[src/rtl/access_pkg.sv]
// Shared types and width helpers for the access door controller.
// Optional duress support is built when ACCESS_DURESS_EN is defined.
package access_pkg;

  typedef enum logic [1:0] {
    IDLE   = 2'd0,
    OPEN   = 2'd1,
    LOCKED = 2'd2
  } door_state_e;

  localparam int CODE_W_DEF      = 12;
  localparam int N_CODES_DEF     = 4;
  localparam int OPEN_CYCLES_DEF = 8;
  localparam int MAX_FAILS_DEF   = 3;
  localparam int LOCK_CYCLES_DEF = 16;

  function automatic int idx_w(input int n_codes);
    return (n_codes > 1) ? $clog2(n_codes) : 1;
  endfunction

  // Timer must hold the larger of the two reload values.
  function automatic int tmr_w(input int open_c, input int lock_c);
    int m;
    m = (open_c > lock_c) ? open_c : lock_c;
    return (m > 1) ? $clog2(m) : 1;
  endfunction

  function automatic int fail_w(input int max_fails);
    return $clog2(max_fails + 1);
  endfunction

endpackage

[src/rtl/access_door_controller_code_matcher.sv]
// Combinational code table lookup: lowest enabled matching slot wins.
module code_matcher
  import access_pkg::*;
#(
  parameter int CODE_W  = CODE_W_DEF,
  parameter int N_CODES = N_CODES_DEF,
  parameter int IDX_W   = idx_w(N_CODES)
) (
  input  logic [CODE_W-1:0]         code,
  input  logic [N_CODES*CODE_W-1:0] code_table,
  input  logic [N_CODES-1:0]        code_en,
  output logic                      hit,
  output logic [IDX_W-1:0]          idx
);

  logic [N_CODES-1:0] slot_hit;

  for (genvar i = 0; i < N_CODES; i++) begin : g_slot
    assign slot_hit[i] = code_en[i] && (code_table[i*CODE_W +: CODE_W] == code);
  end

  // Scan from the top so the lowest matching index is the last written.
  always_comb begin
    hit = 1'b0;
    idx = '0;
    for (int i = N_CODES - 1; i >= 0; i--) begin
      if (slot_hit[i]) begin
        hit = 1'b1;
        idx = IDX_W'(i);
      end
    end
  end

endmodule

[src/rtl/access_door_controller.sv]
// Door controller: code table match, timed open window, failure lockout.
// Define ACCESS_DURESS_EN to add the duress_code / duress_alert path.
module access_door_controller
  import access_pkg::*;
#(
  parameter int CODE_W      = CODE_W_DEF,
  parameter int N_CODES     = N_CODES_DEF,
  parameter int OPEN_CYCLES = OPEN_CYCLES_DEF,
  parameter int MAX_FAILS   = MAX_FAILS_DEF,
  parameter int LOCK_CYCLES = LOCK_CYCLES_DEF,
  localparam int IDX_W      = idx_w(N_CODES),
  localparam int FAIL_W     = fail_w(MAX_FAILS)
) (
  input  logic                      clk,
  input  logic                      rst,
`ifdef ACCESS_DURESS_EN
  input  logic [CODE_W-1:0]         duress_code,
  output logic                      duress_alert,
`endif
  input  logic                      code_valid,
  input  logic [CODE_W-1:0]         code,
  input  logic [N_CODES*CODE_W-1:0] code_table,
  input  logic [N_CODES-1:0]        code_en,
  input  logic                      emergency,
  output logic                      door,
  output logic                      busy,
  output logic                      granted,
  output logic                      denied,
  output logic                      lockout,
  output logic [IDX_W-1:0]          user_idx,
  output logic [FAIL_W-1:0]         fail_cnt
);

  localparam int TMR_W = tmr_w(OPEN_CYCLES, LOCK_CYCLES);
  localparam logic [TMR_W-1:0]  OPEN_LOAD = TMR_W'(OPEN_CYCLES - 1);
  localparam logic [TMR_W-1:0]  LOCK_LOAD = TMR_W'(LOCK_CYCLES - 1);
  localparam logic [FAIL_W-1:0] FAIL_LAST = FAIL_W'(MAX_FAILS - 1);

  door_state_e       state_q, state_d;
  logic [TMR_W-1:0]  timer_q, timer_d;
  logic [FAIL_W-1:0] fail_d;
  logic [IDX_W-1:0]  idx_d;
  logic              granted_d, denied_d, busy_d, lockout_d;

  logic              tbl_hit;
  logic [IDX_W-1:0]  tbl_idx;
  logic              accept;
  logic [IDX_W-1:0]  accept_idx;

  code_matcher #(
    .CODE_W  (CODE_W),
    .N_CODES (N_CODES),
    .IDX_W   (IDX_W)
  ) u_match (
    .code       (code),
    .code_table (code_table),
    .code_en    (code_en),
    .hit        (tbl_hit),
    .idx        (tbl_idx)
  );

`ifdef ACCESS_DURESS_EN
  logic duress_hit, alert_d;
  assign duress_hit = (code == duress_code);
  // Duress looks like an ordinary grant on slot 0 to anyone watching the door.
  assign accept     = duress_hit | tbl_hit;
  assign accept_idx = duress_hit ? '0 : tbl_idx;
  assign alert_d    = duress_alert | ((state_q == IDLE) & code_valid & duress_hit);
`else
  assign accept     = tbl_hit;
  assign accept_idx = tbl_idx;
`endif

  always_comb begin
    state_d   = state_q;
    timer_d   = timer_q;
    fail_d    = fail_cnt;
    idx_d     = user_idx;
    granted_d = 1'b0;
    denied_d  = 1'b0;
    case (state_q)
      IDLE: begin
        if (code_valid) begin
          if (accept) begin
            state_d   = OPEN;
            timer_d   = OPEN_LOAD;
            fail_d    = '0;
            idx_d     = accept_idx;
            granted_d = 1'b1;
          end else begin
            denied_d = 1'b1;
            if (fail_cnt == FAIL_LAST) begin
              state_d = LOCKED;
              timer_d = LOCK_LOAD;
              fail_d  = '0;
            end else begin
              fail_d = fail_cnt + 1'b1;
            end
          end
        end
      end
      OPEN, LOCKED: begin
        if (timer_q == '0) state_d = IDLE;
        else               timer_d = timer_q - 1'b1;
      end
      default: state_d = IDLE;
    endcase
    busy_d    = (state_d != IDLE);
    lockout_d = (state_d == LOCKED);
  end

  always_ff @(posedge clk) begin
    if (rst) begin
      state_q  <= IDLE;
      timer_q  <= '0;
      fail_cnt <= '0;
      user_idx <= '0;
      granted  <= 1'b0;
      denied   <= 1'b0;
      busy     <= 1'b0;
      lockout  <= 1'b0;
`ifdef ACCESS_DURESS_EN
      duress_alert <= 1'b0;
`endif
    end else begin
      state_q  <= state_d;
      timer_q  <= timer_d;
      fail_cnt <= fail_d;
      user_idx <= idx_d;
      granted  <= granted_d;
      denied   <= denied_d;
      busy     <= busy_d;
      lockout  <= lockout_d;
`ifdef ACCESS_DURESS_EN
      duress_alert <= alert_d;
`endif
    end
  end

  // Emergency bypasses the FSM entirely.
  assign door = (state_q == OPEN) | emergency;

endmodule

[config.mk]
export PLATFORM = asap7
export DESIGN_NAME = access_door_controller
export DESIGN_NICKNAME = d
export VERILOG_FILES = /design/src/rtl/access_pkg.sv /design/src/rtl/access_door_controller_code_matcher.sv /design/src/rtl/access_door_controller.sv
export SDC_FILE = /design/constraint.sdc
export NUM_CORES = 1
export LEC_CHECK = 0
export ABC_AREA = 1
export BUFFER_PORTS_ARGS = -buffer_cell BUFx4_ASAP7_75t_R
export CORE_MARGIN = 2
export CORE_UTILIZATION = 56
export CORNER = BC
export DETAILED_ROUTE_END_ITERATION = 10
export GPL_TIMING_DRIVEN = 0
export PLACE_DENSITY_LB_ADDON = 0.15
export SLEW_MARGIN = 20
export SYNTH_ARGS = -nofsm -noshare
export SYNTH_HDL_FRONTEND = slang
export SYNTH_HIERARCHICAL = 1
export SYNTH_MINIMUM_KEEP_SIZE = 0
export SYNTH_SLANG_ARGS = --single-unit
[constraint.sdc]
# times in ps, capacitances in fF
create_clock -name clk -period 306 [get_ports clk]
set_input_delay 15.3 -clock clk [delete_from_list [all_inputs] [get_ports clk]]
set_output_delay 15.3 -clock clk [all_outputs]
set_load 0.5 [all_outputs]
==> results of run 1 <==
registers in the layout, summed over array words and instances, names as in the netlist:
register / cells
state_q: 1
timer_q: 4
denied: 1
fail_cnt: 2
busy: 1
lockout: 1
user_idx: 2
granted: 1
area by class of cell:
class	instances	share of cell area
buffer	7	0.02582
clock buffer	4	0.007825
inverter	58	0.07473
sequential	13	0.1017
timing repair buffer	71	0.1937
multi-input combinational	176	0.5571
tap	50	0.03912
per-stage QoR:
step           power (mW)  setup slack (ps)  cell area, um2  hold WS (ps)  instances
6_report           0.2453             115.8           37.27         7.997        379
5_1_grt            0.2532             109.2           37.27         8.413        379
4_1_cts            0.2462             116.0           37.27         7.392        379
3_5_place_dp       0.2087             77.05           36.90         32.04        374
3_3_place_gp       0.2079             78.46           36.90         31.83        374
2_1_floorplan      0.1630             103.7           28.30         29.44        254
per-layer routing:
layer	up-vias	routed length, um
M1	914	-
M2	1078	218
M3	124	239
M4	42	85
M5	0	67
M6	0	0
M7	-	0
where the power goes:
part	leakage [nW]	switching [mW]	internal (mW)
registers	2.13	0.00375	0.0687
logic	22.1	0.0641	0.0697
clock network	0.174	0.0217	0.0174
total	24.4	0.0895	0.156
logic make-up after synthesis:
| family | synth area share |
|---|---|
| AOI/OAI and AO/OA | 0.2009 |
| xor gates and xnor gates | 0.1298 |
| buffers and inverters | 0.1324 |
| DFF | 0.1340 |
| and+or+nand+nor | 0.4029 |
Yosys cell counts (all sizes together):
cell | instances | share of area
INV | 58 | 0.098
NAND2 | 42 | 0.14
NOR2 | 42 | 0.15
DFFHQN | 13 | 0.13
XNOR2 | 12 | 0.072
AOI21 | 11 | 0.045
AOI22 | 10 | 0.052
XOR2 | 10 | 0.058
OAI21 | 9 | 0.037
BUF | 7 | 0.034
NAND3 | 7 | 0.040
OAI22 | 7 | 0.036
AND3 | 6 | 0.023
OA21 | 6 | 0.022
NOR3 | 4 | 0.023
AND2 | 3 | 0.0093
AO21 | 3 | 0.0093
OR3 | 2 | 0.0067
OR2 | 1 | 0.0031
OR4 | 1 | 0.0036
path summary, 6_finish.rpt:
check	from	endpoint	slack, ps	depth (start not counted)
setup / recovery	code[10]	fail_cnt[1]$_SDFFE_PP0P_	116	13
hold / removal	rst	timer_q[0]$_SDFFE_PP0P_	8	3
setup reg to reg	state_q[0]$_SDFF_PP0_	timer_q[0]$_SDFFE_PP0P_	150	5
hold reg to reg	timer_q[1]$_SDFFE_PP0P_	timer_q[1]$_SDFFE_PP0P_	47	1
worst max-delay path: cells and delay by family:
kind / cells / cell delay (ps)
AOI/OAI and AO/OA: 2 / 31
and+or+nand+nor: 7 / 99
buffers and inverters: 4 / 66
repair_timing:
item | in CTS | in global routing
hold buffers | 1 | 0
setup buffers | 0 | 0
hold endpoints to repair | 4 | 0
==> qor.tcl, run 1 <==
set qor(run_status) {complete, no violations}
set qor(clock_transition_at_the_registers_of_the_reported_paths_ps) 18
set qor(synth-warning-count) 33
set qor(globalRoutem3Util) 0.1033
set qor(grt_max_degree) 10
set qor(remaining_drc_errors) 0
set qor(vdd_ir_drop_max_mv) 1.891
set qor(clockRootBuffer) {BUFx2}
set qor(area_growth_syn_to_layout_pct) 31.68
set qor(worstSetupStartpointType) {input pin}
set qor(power_dens_cells_nw_per_um2) 6583
set qor(synth_fp_nets) 322
set qor(insertedDiodeCount) 0
set qor(m4_usage) 0.03947
set qor(synth.distinct_cells) 31
set qor(max_cap_viol) 0
set qor(fin_setup_tns_ps) 0
set qor(drt_first_pass_iters) 2
set qor(number_of_buffers_on_the_longest_clock_path) 2
set qor(initial_utilization) 0.5972
set qor(gp_routability_congestion) 0.5436
set qor(fin_crit_sh) 0.6217
set qor(grt.total_usage) 0.06211
set qor(die-width_um) 11.11
set qor(numCtsBuffers) 3
set qor(finalNetCount) 398
set qor(worst-slew-pin-transition_ps) 50.47
set qor(timing.final.max_slew_violations) 0
set qor(worst_case_headroom_to_the_max_slew_limit) 0.8423
set qor(setup-violations-final) 0
set qor(hpwlAfterDp_um) 569.3
set qor(via_count_of_the_first_global_routing_pass) 2157
set qor(timing_worst_setup_path_type) {in2reg}
set qor(syn_avg_cell_area_um2) 0.1114
set qor(commonest_cells_after_routing_fill_and_taps_aside) {BUFx4, INVx1, NAND2x1, NOR2x1, DFFHQNx1}
set qor(min_path_type) {in2reg}
set qor(gr-usage-m2) 0.1222
set qor(cts.htree.levels) 1
set qor(cp_cell_sequence) {BUFx4, INVx1, NAND2x1, NAND3x1, INVx1, NAND2x1, NOR2x1, NOR2x1, NAND2x2, INVx1, AND3x1, OA21x2, OA21x2}
set qor(utilization) 0.7865
set qor(synth-seq-cells) 13
set qor(vias) 2158
set qor(grt_setup_unrepaired) {no}
set qor(yosysSeqAreaShare) 0.1340
set qor(cp_slowest_stage_delay_ps) 21
set qor(layout.area.seq_um2) 3.791
set qor(worst_ep_required_time_ps) 330
set qor(wire_per_inst_um) 1.612
set qor(hold_violation_count_in_the_final_report) 0
set qor(mostFrequentLayoutCell) {BUFx4}
set qor(detail_route.vias_per_cell) 5.694
set qor(global_route.overflow_total) 0
set qor(boundaryPins) 77
set qor(multi_input_comb_area_um2) 20.76
set qor(grt_first_pass_wirelength_um) 998
set qor(tritoncts) {built}
set qor(finalCriticalPeriod_ps) 190.2
set qor(post_cts_resized) 0
set qor(leakage_nw) 24.36
set qor(critical-path-top-cell-by-count) {INVx1}
set qor(overall_routed_net_length_um) 611
set qor(fraction_of_layout_cells_with_a_size_suffix_above_1) 0.4103
set qor(dieArea_um2) 123.4
set qor(drtIter0Drc) 4
set qor(cp_slowest_cell) {AND3x1}
set qor(critical_path_peak_fanout) 5
set qor(clock.fmax_mhz) 5257
set qor(port_buffers) 70
set qor(critical_path_arrival_ps) 214
set qor(critPathCaptureType) {register}
set qor(timing.clock.skew_ps) 2.083
set qor(placeableCoreArea_um2) 47.39
set qor(clock_sink_count) 13
set qor(post_synth_inst_count) 254
set qor(drt.antenna.violating_nets) 0
set qor(n_fill_cell) 257
set qor(die_height_um) 11.11
set qor(clock_latency_ps) 31
set qor(globalRoute.busiestLayer) {M2}
set qor(mappedNetlistArea_um2) 28.30
set qor(rows) 25
Power figures use the tool's default switching activity.
==> inputs of run 2 (changes only) <==
--- a/config.mk
+++ b/config.mk
@@ -5,10 +5,10 @@
 export SDC_FILE = /design/constraint.sdc
 export NUM_CORES = 1
 export LEC_CHECK = 0
-export ABC_AREA = 1
+export ABC_AREA = 0
 export BUFFER_PORTS_ARGS = -buffer_cell BUFx4_ASAP7_75t_R
 export CORE_MARGIN = 2
-export CORE_UTILIZATION = 56
+export CORE_UTILIZATION = 44
 export CORNER = BC
 export DETAILED_ROUTE_END_ITERATION = 10
 export GPL_TIMING_DRIVEN = 0
==> constraint.sdc (replaced) <==
# times in ps, capacitances in fF
create_clock -name clk -period 170 [get_ports clk]
set_input_delay 8.5 -clock clk [delete_from_list [all_inputs] [get_ports clk]]
set_output_delay 8.5 -clock clk [all_outputs]
set_load 0.5 [all_outputs]
==> qor.tcl, run 2 <==
set qor(synth-warning-count) 33
set qor(rows) 25
set qor(clock_latency_ps) 31
set qor(syn_avg_cell_area_um2) 0.1313
set qor(critPathCaptureType) {register}
set qor(clock.fmax_mhz) 5620
set qor(n_fill_cell) 254
set qor(grt_max_degree) 10
set qor(synth_fp_nets) 236
set qor(run_status) {complete, but fails checks}
set qor(worstSetupStartpointType) {input pin}
set qor(boundaryPins) 77
set qor(placedCellCount) 290
set qor(fin_crit_sh) 1.047
set qor(vias) 1828
set qor(insertedDiodeCount) 0
set qor(global_route.overflow_total) 0
set qor(commonest_cells_after_routing_fill_and_taps_aside) {BUFx4, XOR2x2, INVx1, XNOR2x2, DFFHQNx1}
set qor(share_of_total_power_consumed_by_net_switching) 0.2681
set qor(drt.antenna.violating_nets) 0
set qor(placeableCoreArea_um2) 47.39
set qor(min_path_type) {in2reg}
set qor(placed_area_um2) 31.06
set qor(clock_sink_count) 13
set qor(stdcell_area_um2) 32.54
set qor(initial_utilization) 0.4655
set qor(fraction_of_layout_cells_with_a_size_suffix_above_1) 0.6175
set qor(die_height_um) 11.08
set qor(via_count_of_the_first_global_routing_pass) 1905
set qor(mostFrequentLayoutCell) {BUFx4}
set qor(ffs_w_async_s_r_synth) 0
set qor(synth_commonest_cells) {INVx1, XOR2x2, XNOR2x2}
set qor(wire_per_inst_um) 1.934
set qor(hold_violation_count_in_the_final_report) 6
set qor(grt_setup_unrepaired) {yes}
set qor(worst_case_headroom_to_the_max_slew_limit) 0.8587
set qor(grt_first_pass_wirelength_um) 902
set qor(grt.total_usage) 0.05773
set qor(sequentialPowerShare) 0.313
set qor(die-width_um) 11.08
set qor(detail_route.vias_per_cell) 6.073
set qor(yosysSeqAreaShare) 0.1718
set qor(leakage_nw) 23.39
set qor(area_share_of_the_largest_cell_type_after_synthesis) 0.1890
set qor(cts.htree.levels) 1
set qor(synth.distinct_cells) 38
set qor(timing_worst_setup_path_type) {in2reg}
set qor(final_critical_path_setup_slack_ps) -7.936
set qor(biggestRegsByFlops) {timer_q: 4 flops, fail_cnt: 2 flops, user_idx: 2 flops}
set qor(dieArea_um2) 122.8
set qor(multi_input_comb_area_um2) 16.23
set qor(critical_path_arrival_ps) 197
set qor(utilization) 0.6868
set qor(worst_ep_required_time_ps) 189
set qor(critical_path_peak_fanout) 3
set qor(number_of_buffers_on_the_longest_clock_path) 2
set qor(numCtsBuffers) 3
set qor(p_sw_uw) 106.2
set qor(mappedNetlistArea_um2) 22.06
set qor(overall_routed_net_length_um) 582
set qor(vdd_ir_drop_max_mv) 2.376
set qor(yosys.area.top_type) {XOR2x2}
set qor(ys_dominant_reg_cell) {DFFHQNx1}
set qor(largest_reg_flops) 4
set qor(comb_power_share) 0.511
set qor(final.hold.worst_slack_ps) -11.48
set qor(remaining_drc_errors) 0
set qor(fin_cells) 301
set qor(finalCriticalPeriod_ps) 177.9
set qor(port_buffers) 72
set qor(max_cap_viol) 0
set qor(clock_transition_at_the_registers_of_the_reported_paths_ps) 18
set qor(timing.clock.skew_ps) 1.833
set qor(power_dens_cells_nw_per_um2) 12170
set qor(violated_checks) {negative hold slack, negative setup slack}
set qor(synth-seq-cells) 13
set qor(timing.final.max_slew_violations) 0
set qor(placement.setup.worst_slack_ps) -71.58
set qor(registers.top_by_ff_count) {timer_q}
set qor(power.internal_uw) 289.9
set qor(yosys-top-cells-area) {XOR2x2, DFFHQNx1, XNOR2x2}
set qor(worst-slew-pin-transition_ps) 45.22
set qor(clockRootBuffer) {BUFx2}
set qor(drtIter0Drc) 44
set qor(area_growth_syn_to_layout_pct) 47.52
set qor(drt_first_pass_iters) 2
set qor(finalNetCount) 320
set qor(tritoncts) {built}
set qor(setup-violations-final) 7
set qor(gp_routability_congestion) 0.5462
set qor(layout.area.seq_um2) 3.791
set qor(pwr-share-clk) 0.176
set qor(post_synth_inst_count) 168
set qor(hpwlAfterDp_um) 517.4
run 2: cell count changes after synthesis, moves of 7 or more:
| cell | delta |
|---|---|
| OAI22x1 | -7 |
| AOI21x1 | -9 |
| NOR2x1 | -26 |
| INVx1 | -21 |
| XNOR2x1 | -7 |
| XNOR2x2 | +13 |
| XOR2x2 | +19 |
| NOR2x2 | -12 |
| OR4x1 | +7 |
| INVx2 | -7 |
| NAND2x1 | -34 |
run 2: path summary, 6_finish.rpt:
kind                           start                 endpoint  slack [ps]  depth (start not counted)
min                              rst  timer_q[0]$_SDFFE_PP0P_         -11                          2
max                          code[9]  timer_q[1]$_SDFFE_PP0P_          -8                         10
min reg2reg  timer_q[3]$_SDFFE_PP0P_  timer_q[3]$_SDFFE_PP0P_          46                          1
max reg2reg    state_q[0]$_SDFF_PP0_       lockout$_SDFF_PP0_          29                          5
run 2: logic make-up (layout without fill, tap and decap cells):
logic type             Yosys count  in the layout  share of synthesized area
flip-flops                      13             13                     0.1718
buffers and inverters           34            117                    0.09253
XOR/XNOR                        45             45                     0.3278
AO/OA/AOI/OAI                   38             38                     0.2307
AND/OR/NAND/NOR                 38             38                     0.1771
run 2: per-stage QoR:
stage	TNS (ps)	total power, mW
floorplan	-334.4	0.2469
global placement	-718.3	0.3224
detailed placement	-722.1	0.3235
CTS	-79.89	0.3957
global route	-34.83	0.4091
finish	-19.71	0.3961
run 2: timing repair:
action,4_1_cts,5_1_grt
hold endpoints to repair,6,6
setup buffers,7,1
pin swaps,12,7
setup endpoints to repair,11,10
resized for setup,13,2
run 2: per-layer routing:
metal	vias up	global-route usage	wire length (um)
M1	748	-	-
M2	922	0.09983	192
M3	116	0.09585	227
M4	42	0.04305	84
M5	0	0.05096	77
M6	0	0	0
M7	-	0	0
run 2: power by group through the flow:
stage          Combinational, mW  Sequential (mW)  Clock, mW
6_report                   0.202            0.124     0.0695
4_1_cts                    0.201            0.124     0.0705
3_3_place_gp               0.194            0.128          0
5_1_grt                    0.210            0.124     0.0751
3_5_place_dp               0.195            0.128          0
2_1_floorplan              0.119            0.128          0
run 2: final cells by class:
| type | instances | area share |
|---|---|---|
| multi-input cells | 121 | 0.4987 |
| repair buffers | 80 | 0.2652 |
| flip-flops and latches | 13 | 0.1165 |
| well taps | 50 | 0.04480 |
| inverters | 26 | 0.03539 |
| plain buffers | 7 | 0.03047 |
| clock buffers | 4 | 0.008961 |
run 2: worst max-delay path, stage by stage:
cell and delay (ps):
BUFx12f 9, XOR2x2 18, OR4x1 28, OR4x1 30, OR3x1 27, NAND3x1 18
INVx2 8, OA21x2 14, OA22x2 22, AOI221x1 13
